`config.mk`:
```
export PLATFORM = ihp-sg13g2
export DESIGN_NAME = wb_port_arbiter
export DESIGN_NICKNAME = d
export VERILOG_FILES = /design/src/rtl/wbarb_pkg.sv /design/src/rtl/wbarb_fifo.sv /design/src/rtl/wb_port_arbiter.sv
export SDC_FILE = /design/constraint.sdc
export NUM_CORES = 1
export LEC_CHECK = 0
export ABC_AREA = 1
export BUFFER_PORTS_ARGS = -buffer_cell sg13g2_buf_2
export CAP_MARGIN = 10
export CORE_ASPECT_RATIO = 2
export CORE_MARGIN = 20
export CORE_UTILIZATION = 25
export DETAILED_ROUTE_END_ITERATION = 12
export PLACE_DENSITY = 0.44
export SLEW_MARGIN = 20
export SYNTH_ARGS = -nofsm -noshare
export SYNTH_HDL_FRONTEND = slang
export SYNTH_SLANG_ARGS = --single-unit
```
`constraint.sdc`:
```
create_clock -name clk -period 12.05 [get_ports clk]
set_input_delay 1.205 -clock clk [delete_from_list [all_inputs] [get_ports clk]]
set_output_delay 1.205 -clock clk [all_outputs]
set_load 0.03 [all_outputs]
```
`src/rtl/wbarb_pkg.sv`:
```
// wbarb_pkg: shared types and constants for the register-file write-port arbiter.
//   lu_entry_t  : one buffered long-latency-unit result (valid, dest, data)
//   XZR         : zero register index; never written
//   DEF_DEPTH   : default LU result buffer depth
// Optional feature macro used by the arbiter: WBARB_STATS_EN.
package wbarb_pkg;

  localparam int unsigned DEF_DEPTH    = 2;
  localparam int unsigned ENTRY_DATA_W = 64;
  localparam int unsigned ENTRY_REG_W  = 5;

  localparam logic [4:0] XZR = 5'd31;

  typedef struct packed {
    logic                    valid;
    logic [ENTRY_REG_W-1:0]  dest;
    logic [ENTRY_DATA_W-1:0] data;
  } lu_entry_t;

endpackage

```
`src/rtl/wbarb_fifo.sv`:
```
// wbarb_fifo: in-order circular buffer of pending LU results.
// Ports:
//   clk, reset          clock, asynchronous active-high reset
//   i_push/i_push_entry append an entry at the tail
//   i_pop               retire the head entry (valid or squashed)
//   i_squash_en/_dest   invalidate every valid entry whose dest matches
//   o_head              current head entry
//   o_count             number of occupied slots (squashed ones included)
//   o_mask              registered OR of dest decodes of valid entries
//   o_squash_num        entries invalidated this cycle (WBARB_STATS_EN only)
module wbarb_fifo
  import wbarb_pkg::*;
#(
  parameter int unsigned DEPTH = DEF_DEPTH,
  parameter int unsigned REG_W = ENTRY_REG_W
) (
  input  logic                      clk,
  input  logic                      reset,
  input  logic                      i_push,
  input  lu_entry_t                 i_push_entry,
  input  logic                      i_pop,
  input  logic                      i_squash_en,
  input  logic [REG_W-1:0]          i_squash_dest,
  output lu_entry_t                 o_head,
  output logic [$clog2(DEPTH):0]    o_count,
  output logic [31:0]               o_mask
`ifdef WBARB_STATS_EN
  ,
  output logic [$clog2(DEPTH):0]    o_squash_num
`endif
);

  localparam int unsigned PTR_W = $clog2(DEPTH);
  localparam int unsigned CNT_W = PTR_W + 1;

  lu_entry_t        r_mem [DEPTH];
  logic [PTR_W-1:0] r_head;
  logic [PTR_W-1:0] r_tail;
  logic [CNT_W-1:0] r_count;
  logic [31:0]      r_mask;

  lu_entry_t        w_mem_nxt [DEPTH];
  logic [PTR_W-1:0] w_head_nxt;
  logic [PTR_W-1:0] w_tail_nxt;
  logic [CNT_W-1:0] w_count_nxt;
  logic [31:0]      w_mask_nxt;
  logic [CNT_W-1:0] w_squash_num;

  // Squash first, then pop, then push: the pushed beat is younger than the
  // squashing WB write and must survive it.
  always_comb begin
    w_mem_nxt    = r_mem;
    w_head_nxt   = r_head;
    w_tail_nxt   = r_tail;
    w_squash_num = '0;
    w_mask_nxt   = '0;
    for (int unsigned i = 0; i < DEPTH; i++) begin
      if (i_squash_en && r_mem[PTR_W'(i)].valid &&
          (r_mem[PTR_W'(i)].dest == i_squash_dest)) begin
        w_mem_nxt[PTR_W'(i)].valid = 1'b0;
        w_squash_num               = w_squash_num + CNT_W'(1);
      end
    end
    if (i_pop) begin
      w_mem_nxt[r_head].valid = 1'b0;
      w_head_nxt              = r_head + PTR_W'(1);
    end
    if (i_push) begin
      w_mem_nxt[r_tail] = i_push_entry;
      w_tail_nxt        = r_tail + PTR_W'(1);
    end
    w_count_nxt = r_count + CNT_W'(i_push) - CNT_W'(i_pop);
    for (int unsigned i = 0; i < DEPTH; i++) begin
      if (w_mem_nxt[PTR_W'(i)].valid)
        w_mask_nxt[w_mem_nxt[PTR_W'(i)].dest] = 1'b1;
    end
  end

  always_ff @(posedge clk or posedge reset) begin
    if (reset) begin
      for (int unsigned i = 0; i < DEPTH; i++) r_mem[i] <= '0;
      r_head  <= '0;
      r_tail  <= '0;
      r_count <= '0;
      r_mask  <= '0;
    end else begin
      r_mem   <= w_mem_nxt;
      r_head  <= w_head_nxt;
      r_tail  <= w_tail_nxt;
      r_count <= w_count_nxt;
      r_mask  <= w_mask_nxt;
    end
  end

  assign o_head  = r_mem[r_head];
  assign o_count = r_count;
  assign o_mask  = r_mask;
`ifdef WBARB_STATS_EN
  assign o_squash_num = w_squash_num;
`endif

endmodule

```
`src/rtl/wb_port_arbiter.sv`:
```
// wb_port_arbiter: shares the register-file write port between the WB stage
// (always wins) and a long-latency unit whose results queue in wbarb_fifo.
// Ports:
//   clk, reset                  clock, asynchronous active-high reset
//   wb_valid/regWrite/destReg/data   WB stage write request
//   lu_valid/ready/destReg/data      LU result handshake
//   RegWrite/WriteRegister/WriteData registered write port (1-cycle latency)
//   busy_mask                   registers targeted by live buffered LU writes
//   stall_cycles, squash_count  saturating counters (WBARB_STATS_EN only)
module wb_port_arbiter
  import wbarb_pkg::*;
#(
  parameter int unsigned DEPTH  = DEF_DEPTH,
  parameter int unsigned DATA_W = ENTRY_DATA_W,
  parameter int unsigned REG_W  = ENTRY_REG_W
) (
  input  logic              clk,
  input  logic              reset,
  input  logic              wb_valid,
  input  logic              wb_regWrite,
  input  logic [REG_W-1:0]  wb_destReg,
  input  logic [DATA_W-1:0] wb_data,
  input  logic              lu_valid,
  output logic              lu_ready,
  input  logic [REG_W-1:0]  lu_destReg,
  input  logic [DATA_W-1:0] lu_data,
  output logic              RegWrite,
  output logic [REG_W-1:0]  WriteRegister,
  output logic [DATA_W-1:0] WriteData,
  output logic [31:0]       busy_mask
`ifdef WBARB_STATS_EN
  ,
  output logic [31:0]       stall_cycles,
  output logic [31:0]       squash_count
`endif
);

  localparam int unsigned CNT_W = $clog2(DEPTH) + 1;

  logic              r_lu_ready;
  logic              r_RegWrite;
  logic [REG_W-1:0]  r_WriteRegister;
  logic [DATA_W-1:0] r_WriteData;

  lu_entry_t         w_head;
  logic [CNT_W-1:0]  w_count;
  logic [CNT_W-1:0]  w_count_nxt;
  logic              w_empty;
  logic              w_wb_req;
  logic              w_lu_acc;
  logic              w_lu_zr;
  logic              w_bypass;
  logic              w_push;
  logic              w_pop;
  logic              w_grant;
  logic [REG_W-1:0]  w_gdest;
  logic [DATA_W-1:0] w_gdata;

  assign w_empty  = (w_count == '0);
  assign w_wb_req = wb_valid & wb_regWrite & (wb_destReg != XZR);
  assign w_lu_acc = lu_valid & r_lu_ready;
  assign w_lu_zr  = (lu_destReg == XZR);

  always_comb begin
    w_grant  = 1'b0;
    w_bypass = 1'b0;
    w_gdest  = '0;
    w_gdata  = '0;
    if (w_wb_req) begin
      w_grant = 1'b1;
      w_gdest = wb_destReg;
      w_gdata = wb_data;
    end else if (!w_empty && w_head.valid) begin
      w_grant = 1'b1;
      w_gdest = w_head.dest;
      w_gdata = w_head.data;
    end else if (w_empty && w_lu_acc && !w_lu_zr) begin
      w_grant  = 1'b1;
      w_bypass = 1'b1;
      w_gdest  = lu_destReg;
      w_gdata  = lu_data;
    end
    // A squashed head retires without using the port, even under a WB write.
    w_pop       = !w_empty && (!w_head.valid || !w_wb_req);
    w_push      = w_lu_acc && !w_lu_zr && !w_bypass;
    w_count_nxt = w_count + CNT_W'(w_push) - CNT_W'(w_pop);
  end

`ifdef WBARB_STATS_EN
  logic [CNT_W-1:0] w_squash_num;
`endif

  wbarb_fifo #(
    .DEPTH (DEPTH),
    .REG_W (REG_W)
  ) u_fifo (
    .clk           (clk),
    .reset         (reset),
    .i_push        (w_push),
    .i_push_entry  ('{valid: 1'b1, dest: lu_destReg, data: lu_data}),
    .i_pop         (w_pop),
    .i_squash_en   (w_wb_req),
    .i_squash_dest (wb_destReg),
    .o_head        (w_head),
    .o_count       (w_count),
    .o_mask        (busy_mask)
`ifdef WBARB_STATS_EN
    ,
    .o_squash_num  (w_squash_num)
`endif
  );

  always_ff @(posedge clk or posedge reset) begin
    if (reset) begin
      r_lu_ready      <= 1'b0;
      r_RegWrite      <= 1'b0;
      r_WriteRegister <= '0;
      r_WriteData     <= '0;
    end else begin
      // Based on next occupancy, so a same-cycle pop cannot open a slot early.
      r_lu_ready <= (w_count_nxt < CNT_W'(DEPTH));
      r_RegWrite <= w_grant;
      if (w_grant) begin
        r_WriteRegister <= w_gdest;
        r_WriteData     <= w_gdata;
      end
    end
  end

  assign lu_ready      = r_lu_ready;
  assign RegWrite      = r_RegWrite;
  assign WriteRegister = r_WriteRegister;
  assign WriteData     = r_WriteData;

`ifdef WBARB_STATS_EN
  logic [31:0] r_stall_cycles;
  logic [31:0] r_squash_count;
  logic [32:0] w_squash_sum;

  assign w_squash_sum = {1'b0, r_squash_count} + 33'(w_squash_num);

  always_ff @(posedge clk or posedge reset) begin
    if (reset) begin
      r_stall_cycles <= '0;
      r_squash_count <= '0;
    end else begin
      if (lu_valid && !r_lu_ready && (r_stall_cycles != '1))
        r_stall_cycles <= r_stall_cycles + 32'd1;
      r_squash_count <= w_squash_sum[32] ? '1 : w_squash_sum[31:0];
    end
  end

  assign stall_cycles = r_stall_cycles;
  assign squash_count = r_squash_count;
`endif

endmodule
```
==> results by stage, run 1 <==
Layout:
- In the layout the commonest cells are sg13g2_nand2_1, sg13g2_o21ai_1, sg13g2_dfrbpq_1, sg13g2_buf_2, sg13g2_buf_1.
- The fraction of final layout cells sized beyond drive strength 1 is between 10% and 20%.
- The repair_antennas step left the layout with diodes totalling 0.
- The post-route core utilization is between 30% and 40%.
- Leaving out fill and tap cells, the most frequent cell in the layout is sg13g2_nand2_1.
- The area of the multi-input gates is 8390 sq um.
- In the final design database the tool counted 1936 nets.
- The area growth from synthesis to layout is 20.0%.
- The count of non-filler cells in the finished layout is 1793.
- Across the whole layout, storage elements account for between 10000 and 15000 sq um.
- After filler insertion, the fill cell instance count of the layout stands at 5944.

Pwr:
- Per report_power, the combinational group accounts for 29.7% of the total.
- The proportion of power drawn by the clock network is 21.6%.
- Net switching is 29.6% of the power.
- The total power density per cell area is 133 nW/um^2.
- The leakage power summed over all cells is 3910 nW.
- The cell-internal power is 0.00247 W.
- Summed over all nets, the switching power comes to 0.00104 W.
- IR analysis of the VDD net gives a maximum drop of 2.03 mV.
- The total power of the final layout is 0.00352 W.
- The part of the total power dissipated in sequential elements is 48.7%.

Timing:
- Setup violations remaining at the end of the flow were counted as 0.
- The total count of max-transition violations in the final report is 0.
- The tightest slew margin relative to the limit is between 70 and 80%.
- The final critical-path required period is 3.25 ns.
- The number of hold violations in the final report is 0.
- The post-route clock skew is 0.00652 ns.
- The number of max-fanout violations in the final report was 0.
- For the pin with the worst max-slew slack, the measured transition is 0.633 ns.
- Setup repair after global routing left no endpoint under its margin.
- The summed negative setup slack over all endpoints is 0 ns.
- Static timing analysis puts the maximum clock frequency at between 300 and 400 MHz.
- The worst path uses a little over a quarter of the clock period.

Routing:
- Dividing the detail-routed wire length by the instance count gives 33.5 microns.
- Dividing the detail-routed via count by the number of cells gives 5.99.
- The residual DRC count is 0.
- After the first detailed-routing iteration, the DRC count stood at 513.
- After detailed routing, the total wire length is 60100 microns.
- The total iterations of the first detailed-routing run is 5.
- The number of antenna-violating nets in the routed design is 0.
- The total via count after detailed routing is 10700.

Global route:
- The overall routing resource usage is 6.80%.
- The Metal4 capacity usage during global routing is 0.203%.
- The via count of the first global-routing pass is ~11000.
- The total grt overflow is 0.
- Global routing used 9.89% of the available Metal3 tracks.
- Entering global routing, the biggest net connects 9 pins.
- The number of antenna violations at the first check in global routing is 0.
- The global routing stage identified its most utilized layer as Metal2.
- In the global route stage, Metal2 resource usage came out at between 10% and 20%.
- The first-pass GRT wire length is 86300 microns.

Yosys:
- The number of warnings issued by yosys is 1.
- Synthesis produced a netlist whose cell count is roughly 1400.
- Sequential elements use 54.7% of the synthesized area.
- The number of nets in the synthesized netlist is 1579.
- The register bit total from synthesis is roughly 250.
- The synthesized design devotes to its leading area cell type 54.7% of total area.
- After synthesis the cells add up to about 22000 sq um.
- The synthesized design spends more area on one cell type than any other, namely sg13g2_dfrbpq_1.
- After synthesis, the cell types taking the most area are sg13g2_dfrbpq_1, sg13g2_o21ai_1, sg13g2_nand2_1.
- The netlist uses 25 different library cells.
- The mean post-synth cell area is 15.4 sq um.

Clock tree:
- TritonCTS built the clock tree.
- The later pin in the worst-skew pair is clocked with a latency of 0.27 ns.
- After clock tree synthesis, the clock-pin slew on the worst setup and hold paths is 0.02 ns.
- The cell sitting at the root of the clock tree is a sg13g2_buf_16.
- The number of buffers added by the clock tree synthesis step is 40.
- Counting every sink on the clock net gives 247.
- The number of buffers inserted by hold repair at cts is 0.
- The buffer depth of the longest clock path is 3.
- The H-tree was split into 3 levels.
- In this run the post-CTS setup repair buffer count came out at 0.
- The number of gates resized after CTS was 0.

Status:
- The flow ran to the end, and the final reports show no timing, DRC or antenna violations.

Min path:
- The path class of the lowest-slack min-delay path is reg -> reg.

Floorplan:
- The core region is 87200 sq um.
- For this configuration, the core starts out at a cell density of between 20 and 30%.
- The number of ports placed on the die boundary is 246.
- The floorplan step defined a die boundary enclosing 115000 sq um.
- The inserted tap cell count is 0.
- The die is 250 microns wide.
- The floorplan step set the die height to between 400 and 500 microns.
- The floorplan has between 100 and 150 rows.

Placement:
- The HPWL after detailed placement is 48400 microns.
- Routability-driven placement finished with a final weighted congestion of 0.546.
- The count of buffers inserted at the top-level ports is between 200 and 250.
- After detailed placement, the design holds a cell count of between 1500 and 2000.

Worst setup path:
- The data required time at the worst endpoint is 12.19 ns.
- The endpoint kind of the worst setup timing path is a flip-flop.
- The data arrival time of the critical path is 3.39 ns.
- STA classifies the critical path startpoint as an input port.
- The critical path is of the in -> reg type.
- The peak fanout along the critical path is 8.

Flow run:
- The tool flagged a number of max-cap violations equal to 0.
per-stage QoR:
stage / hold slack, ns / area [sq um] / worst slack, ns
final: 0.285 / 26500 / 8.80
after global routing: 0.295 / 26500 / 8.61
after CTS: 0.286 / 26500 / 8.85
after detailed placement: 0.280 / 24700 / 8.54
after global placement: 0.275 / 24700 / 8.55
after floorplan: 0.266 / 22100 / 6.46
critical path, cell delays in order:
cell            delay [ns]
sg13g2_buf_2          0.08
sg13g2_nand2_1        0.06
sg13g2_nor2b_1        0.08
sg13g2_nand2_2        0.08
sg13g2_nand2_2        0.10
sg13g2_nand2_2        0.10
sg13g2_nand3_1        0.20
sg13g2_buf_1          0.18
sg13g2_buf_1          0.21
sg13g2_buf_1          0.18
sg13g2_buf_1          0.14
sg13g2_buf_1          0.17
sg13g2_buf_1          0.15
sg13g2_buf_1          0.14
sg13g2_buf_1          0.18
sg13g2_nand2_1        0.08
sg13g2_o21ai_1        0.04
path summary, 6_finish.rpt:
| path | start | depth (start not counted) | to | slack [ns] |
|---|---|---|---|---|
| worst max register to register | lu_ready$_DFF_PP0_ | 12 | u_fifo.r_mem[110]$_DFFE_PP0P_ | 9.64 |
| worst min register to register | u_fifo.r_mem[80]$_DFFE_PP0P_ | 2 | u_fifo.r_mem[80]$_DFFE_PP0P_ | 0.28 |
| worst max-delay path | wb_destReg[4] | 17 | u_fifo.r_mem[110]$_DFFE_PP0P_ | 8.80 |
| worst min-delay path | u_fifo.r_mem[80]$_DFFE_PP0P_ | 2 | u_fifo.r_mem[80]$_DFFE_PP0P_ | 0.28 |
| min in group asynchronous | reset | 2 | WriteData[21]$_DFFE_PP0P_ | 1.21 |
| max in group asynchronous | reset | 8 | WriteData[55]$_DFFE_PP0P_ | 9.33 |
power groups by stage:
stage	Sequential, W	Clock (W)	Combinational, W
2_1_floorplan	0.00182	0	0.000604
3_3_place_gp	0.00173	0	0.00105
3_5_place_dp	0.00172	0	0.00106
4_1_cts	0.00172	0.000772	0.00106
5_1_grt	0.00174	0.000800	0.00116
6_report	0.00172	0.000761	0.00105
cell type report:
| type | instances | area share, % |
|---|---|---|
| Clock buffer | 41 | 7.01 |
| Clock inverter | 1 | 0.0205 |
| Inverter | 145 | 3.01 |
| Multi-Input combinational cell | 953 | 31.6 |
| Sequential cell | 247 | 45.6 |
| Timing Repair Buffer | 406 | 12.8 |
cells in the mapped netlist:
master / count
sg13g2_mux2_1: 11
sg13g2_nand4_1: 16
sg13g2_xor2_1: 8
sg13g2_nor3_2: 8
sg13g2_o21ai_1: 313
sg13g2_inv_1: 141
sg13g2_nand2_2: 17
sg13g2_buf_1: 41
sg13g2_inv_2: 3
sg13g2_nor2_2: 12
sg13g2_nor2b_1: 2
sg13g2_buf_2: 42
sg13g2_xnor2_1: 6
sg13g2_a21oi_1: 1
sg13g2_nand2_1: 328
sg13g2_nand3_1: 72
sg13g2_nor2_1: 31
sg13g2_inv_4: 1
sg13g2_nand2b_1: 110
sg13g2_buf_4: 4
sg13g2_nor3_1: 2
sg13g2_buf_8: 4
sg13g2_dfrbpq_1: 247
sg13g2_and2_1: 1
sg13g2_a221oi_1: 15
metal layers:
metal   wire length (microns)  share of wire, %
Metal5                      0                 0
Metal4                   1450               2.4
Metal2                  33900                56
Metal3                  24700                41
cell families after synthesis:
family,Yosys count,synth area share (%)
and+or+nand+nor,599,22.3
xor gates and xnor gates,14,0.919
AOI/OAI and AO/OA,329,13.9
muxes,11,0.902
DFF,247,54.7
buffers and inverters,236,7.37
registers in the layout, indices dropped and copies added (netlist names):
| register | cells |
|---|---|
| lu_ready | 1 |
| u_fifo.o_count | 2 |
| WriteData | 64 |
| WriteRegister | 5 |
| u_fifo.o_mask | 32 |
| u_fifo.r_mem | 140 |
| u_fifo.r_tail | 1 |
| RegWrite | 1 |
| u_fifo.r_head | 1 |
No activity file was read; power rests on OpenSTA's default activity.
==> run 2: changes to the inputs <==
Clock period 12.05 ns to 3.3 ns, I/O delays scaled along.
==> run 2 against run 1 <==
Wire length increased by 0.27%. Register-to-register slack got worse by 8.5 ns. Clock power rose to 3.6 times the previous value. Combinational power rose to 3.6 times the previous value. Clock skew is essentially flat. Sequential power grew to 3.6 times the previous value. Critical path type is now reg -> reg. Global-route usage hardly changed. Via count increased by 0.30%. Die area is the same. Highest routed layer is now Metal5. Critical path depth decreased by 5.
==> results by stage, run 2 (same netlist as run 1, synthesis figures left out) <==
Status:
- The flow ran to the end, and the final reports show no timing, DRC or antenna violations.

Clock tree:
- The number of buffers inserted by hold repair at cts is 0 (unchanged).
- The maximum level of the CTS H-tree is 3 (unchanged).
- The clock-pin slew on the worst setup and hold paths is 0.03 ns (about the same).
- The post-CTS resize count is 0 (unchanged).
- TritonCTS built the clock tree.
- The clock latency of the later-clocked register in the worst-skew pair is 0.27 ns (about the same).
- The post-CTS setup buffer count is 0 (unchanged).
- The buffer depth of the longest clock path is 3 (unchanged).
- The CTS sink count came to 247 (unchanged).
- The number of buffers added by the clock tree synthesis step is 40 (unchanged).
- The root buffer cell is sg13g2_buf_16.

Worst setup path:
- The peak fanout along the critical path is 8 (unchanged).
- The category of the critical setup timing path is reg -> reg.
- STA classifies the critical path startpoint as a flip-flop.
- The data arrival time of the critical path is 2.30 ns (-1.09 ns).
- The endpoint kind of the worst setup timing path is a flip-flop.
- The data required time at the worst endpoint came to 3.42 ns (-8.77 ns).

Routing:
- The total iterations of the first detailed-routing run was 4 (-1).
- The ratio of routed vias to standard cells is 5.98 (-0.26%).
- The wire length after detailed routing is 60200 microns (+0.27%).
- The violation count after the first detailed-routing iteration came to 526 (+2.5%).
- The number of antenna-violating nets in the routed design is 0 (unchanged).
- The total via count after detailed routing was 10800 (+0.30%).
- The residual DRC count is 0 (unchanged).
- The average routed wire per standard cell is 33.4 microns (-0.28%).

Timing:
- Setup repair after global routing left no endpoint under its margin.
- The slew at the pin closest to its max-slew limit is 0.433 ns (-0.200 ns).
- The final critical-path required period is 2.18 ns.
- The number of hold violations in the final report is 0 (unchanged).
- The total count of max-transition violations in the final report is 0 (unchanged).
- The tightest slew margin relative to the limit was 82.7% (+8.0 points).
- The maximum clock rate is 459 MHz.
- The summed negative setup slack over all endpoints is 0 ns (unchanged).
- The post-route clock skew is 0.00680 ns (+0.000280 ns).
- The final number of setup-violating endpoints is 0 (unchanged).
- After layout, the worst path uses ~66% of the clock period.
- The number of max-fanout violations in the final report is 0 (unchanged).

Floorplan:
- The x dimension of the die is 250 microns (unchanged).
- The die outline height is 461 microns (unchanged).
- The number of core rows was 110 (unchanged).
- The placeable core region was 87200 sq um (unchanged).
- The inserted tap cell count is 0 (unchanged).
- The number of ports placed on the die boundary was 246 (unchanged).
- The initial core utilization came to 25.4% (unchanged).
- The floorplan die area is 115000 sq um (unchanged).

Layout:
- The sequential cell area is 12100 sq um (unchanged).
- The total number of nets in the final design came to 1946 (+0.52%).
- The number of fill cells is 5938 (-0.10%).
- In the layout the commonest cells are sg13g2_nand2_1, sg13g2_o21ai_1, sg13g2_dfrbpq_1, sg13g2_buf_2, sg13g2_buf_1.
- The count of non-filler cells in the finished layout came to 1803 (+0.56%).
- The final instance area was 26600 sq um (+0.29%).
- Leaving out fill and tap cells, the most frequent cell in the layout is sg13g2_nand2_1.
- The area of the multi-input gates came to 8390 sq um (unchanged).
- u_fifo.r_mem holds more flip-flops than any other register.
- The antenna cell count was 0 (unchanged).
- The number of flip-flops under the largest register name was 140 (unchanged).
- The fraction of final layout cells sized beyond drive strength 1 is 18.3% (+0.065 points).
- From synthesis to final layout, the design area changed by 20.4%.

Placement:
- The post-placement cell area came to 24800 sq um (+0.32%).
- The detailed-placement wirelength estimate is 48300 microns (-0.12%).
- The count of buffers inserted at the top-level ports was 245 (unchanged).
- The final RePlAce weighted congestion is 0.551 (+0.92%).
- The cell count after placement was 1761 (+0.57%).

Pwr:
- The highest ir drop seen on vdd is 4.59 mV (+130%).
- The leakage power summed over all cells is 3910 nW (about the same).
- The total power density per cell area came to 482 nW/um^2 (+260%).

Global route:
- The number of antenna violations at the first check in global routing is 0 (unchanged).
- The first-pass GRT wire length is 86600 microns (+0.38%).
- The largest net degree at the start of global routing came to 9 (unchanged).
- The overall routing resource usage came to 6.84% (+0.046 points).
- The total grt overflow is 0 (unchanged).
- The via count of the first global-routing pass was 11200 (+0.59%).

Min path:
- The path class of the lowest-slack min-delay path is in -> reg.

Flow run:
- The max-cap violation count was 0 (unchanged).
run 2: critical path: stages (launching register included):
cell and delay (ns):
sg13g2_dfrbpq_1 0.18, sg13g2_buf_1 0.17, sg13g2_buf_1 0.23, sg13g2_nand2_1 0.09, sg13g2_o21ai_1 0.07, sg13g2_and2_1 0.28
sg13g2_buf_1 0.22, sg13g2_buf_1 0.20, sg13g2_buf_1 0.26, sg13g2_nand2b_1 0.11, sg13g2_nand3_1 0.10, sg13g2_o21ai_1 0.07
sg13g2_o21ai_1 0.05
run 2: worst paths after layout:
kind / from / endpoint / slack [ns] / cells past startpoint
worst min-delay path: wb_data[45] / WriteData[45]$_DFFE_PP0P_ / 0.27 / 3
max in group asynchronous: reset / u_fifo.r_mem[26]$_DFFE_PP0P_ / 1.92 / 6
worst min register to register: u_fifo.r_mem[123]$_DFFE_PP0P_ / u_fifo.r_mem[123]$_DFFE_PP0P_ / 0.29 / 2
min in group asynchronous: reset / u_fifo.r_mem[66]$_DFF_PP0_ / 0.57 / 3
worst max-delay path: u_fifo.r_head$_DFFE_PP0P_ / WriteData[24]$_DFFE_PP0P_ / 1.12 / 12
worst max register to register: u_fifo.r_head$_DFFE_PP0P_ / WriteData[24]$_DFFE_PP0P_ / 1.12 / 12
run 2: cell type report:
| class | count | share of cell area, % |
|---|---|---|
| Clock inverter | 1 | 0.0204 |
| Timing Repair Buffer | 416 | 13.0 |
| Clock buffer | 41 | 6.98 |
| Multi-Input combinational cell | 953 | 31.5 |
| Inverter | 145 | 3.01 |
| Sequential cell | 247 | 45.4 |
run 2: report_power, final:
part	internal [W]	switching (W)
sequential	0.00582	0.000432
clock	0.00181	0.000944
combinational	0.00142	0.00240
total	0.00905	0.00378
run 2: stage by stage:
step                      setup WS (ns)  util [%]  hold WS, ns  power [W]
final                              1.12      30.5        0.266     0.0128
after CTS                         0.999      30.5        0.188     0.0130
after detailed placement          0.853      28.4        0.280     0.0102
after global routing              0.809      30.5        0.194     0.0135
after floorplan                   0.649         -        0.266    0.00882
after global placement            0.864      28.4        0.276     0.0101
run 2: metal layers:
layer / track usage, % / wire [microns] / vias up
Metal1: - / - / 5596
Metal2: 18.2 / 34300 / 5013
Metal3: 9.83 / 24400 / 168
Metal4: 0.169 / 1530 / 4
Metal5: 0 / 3 / -
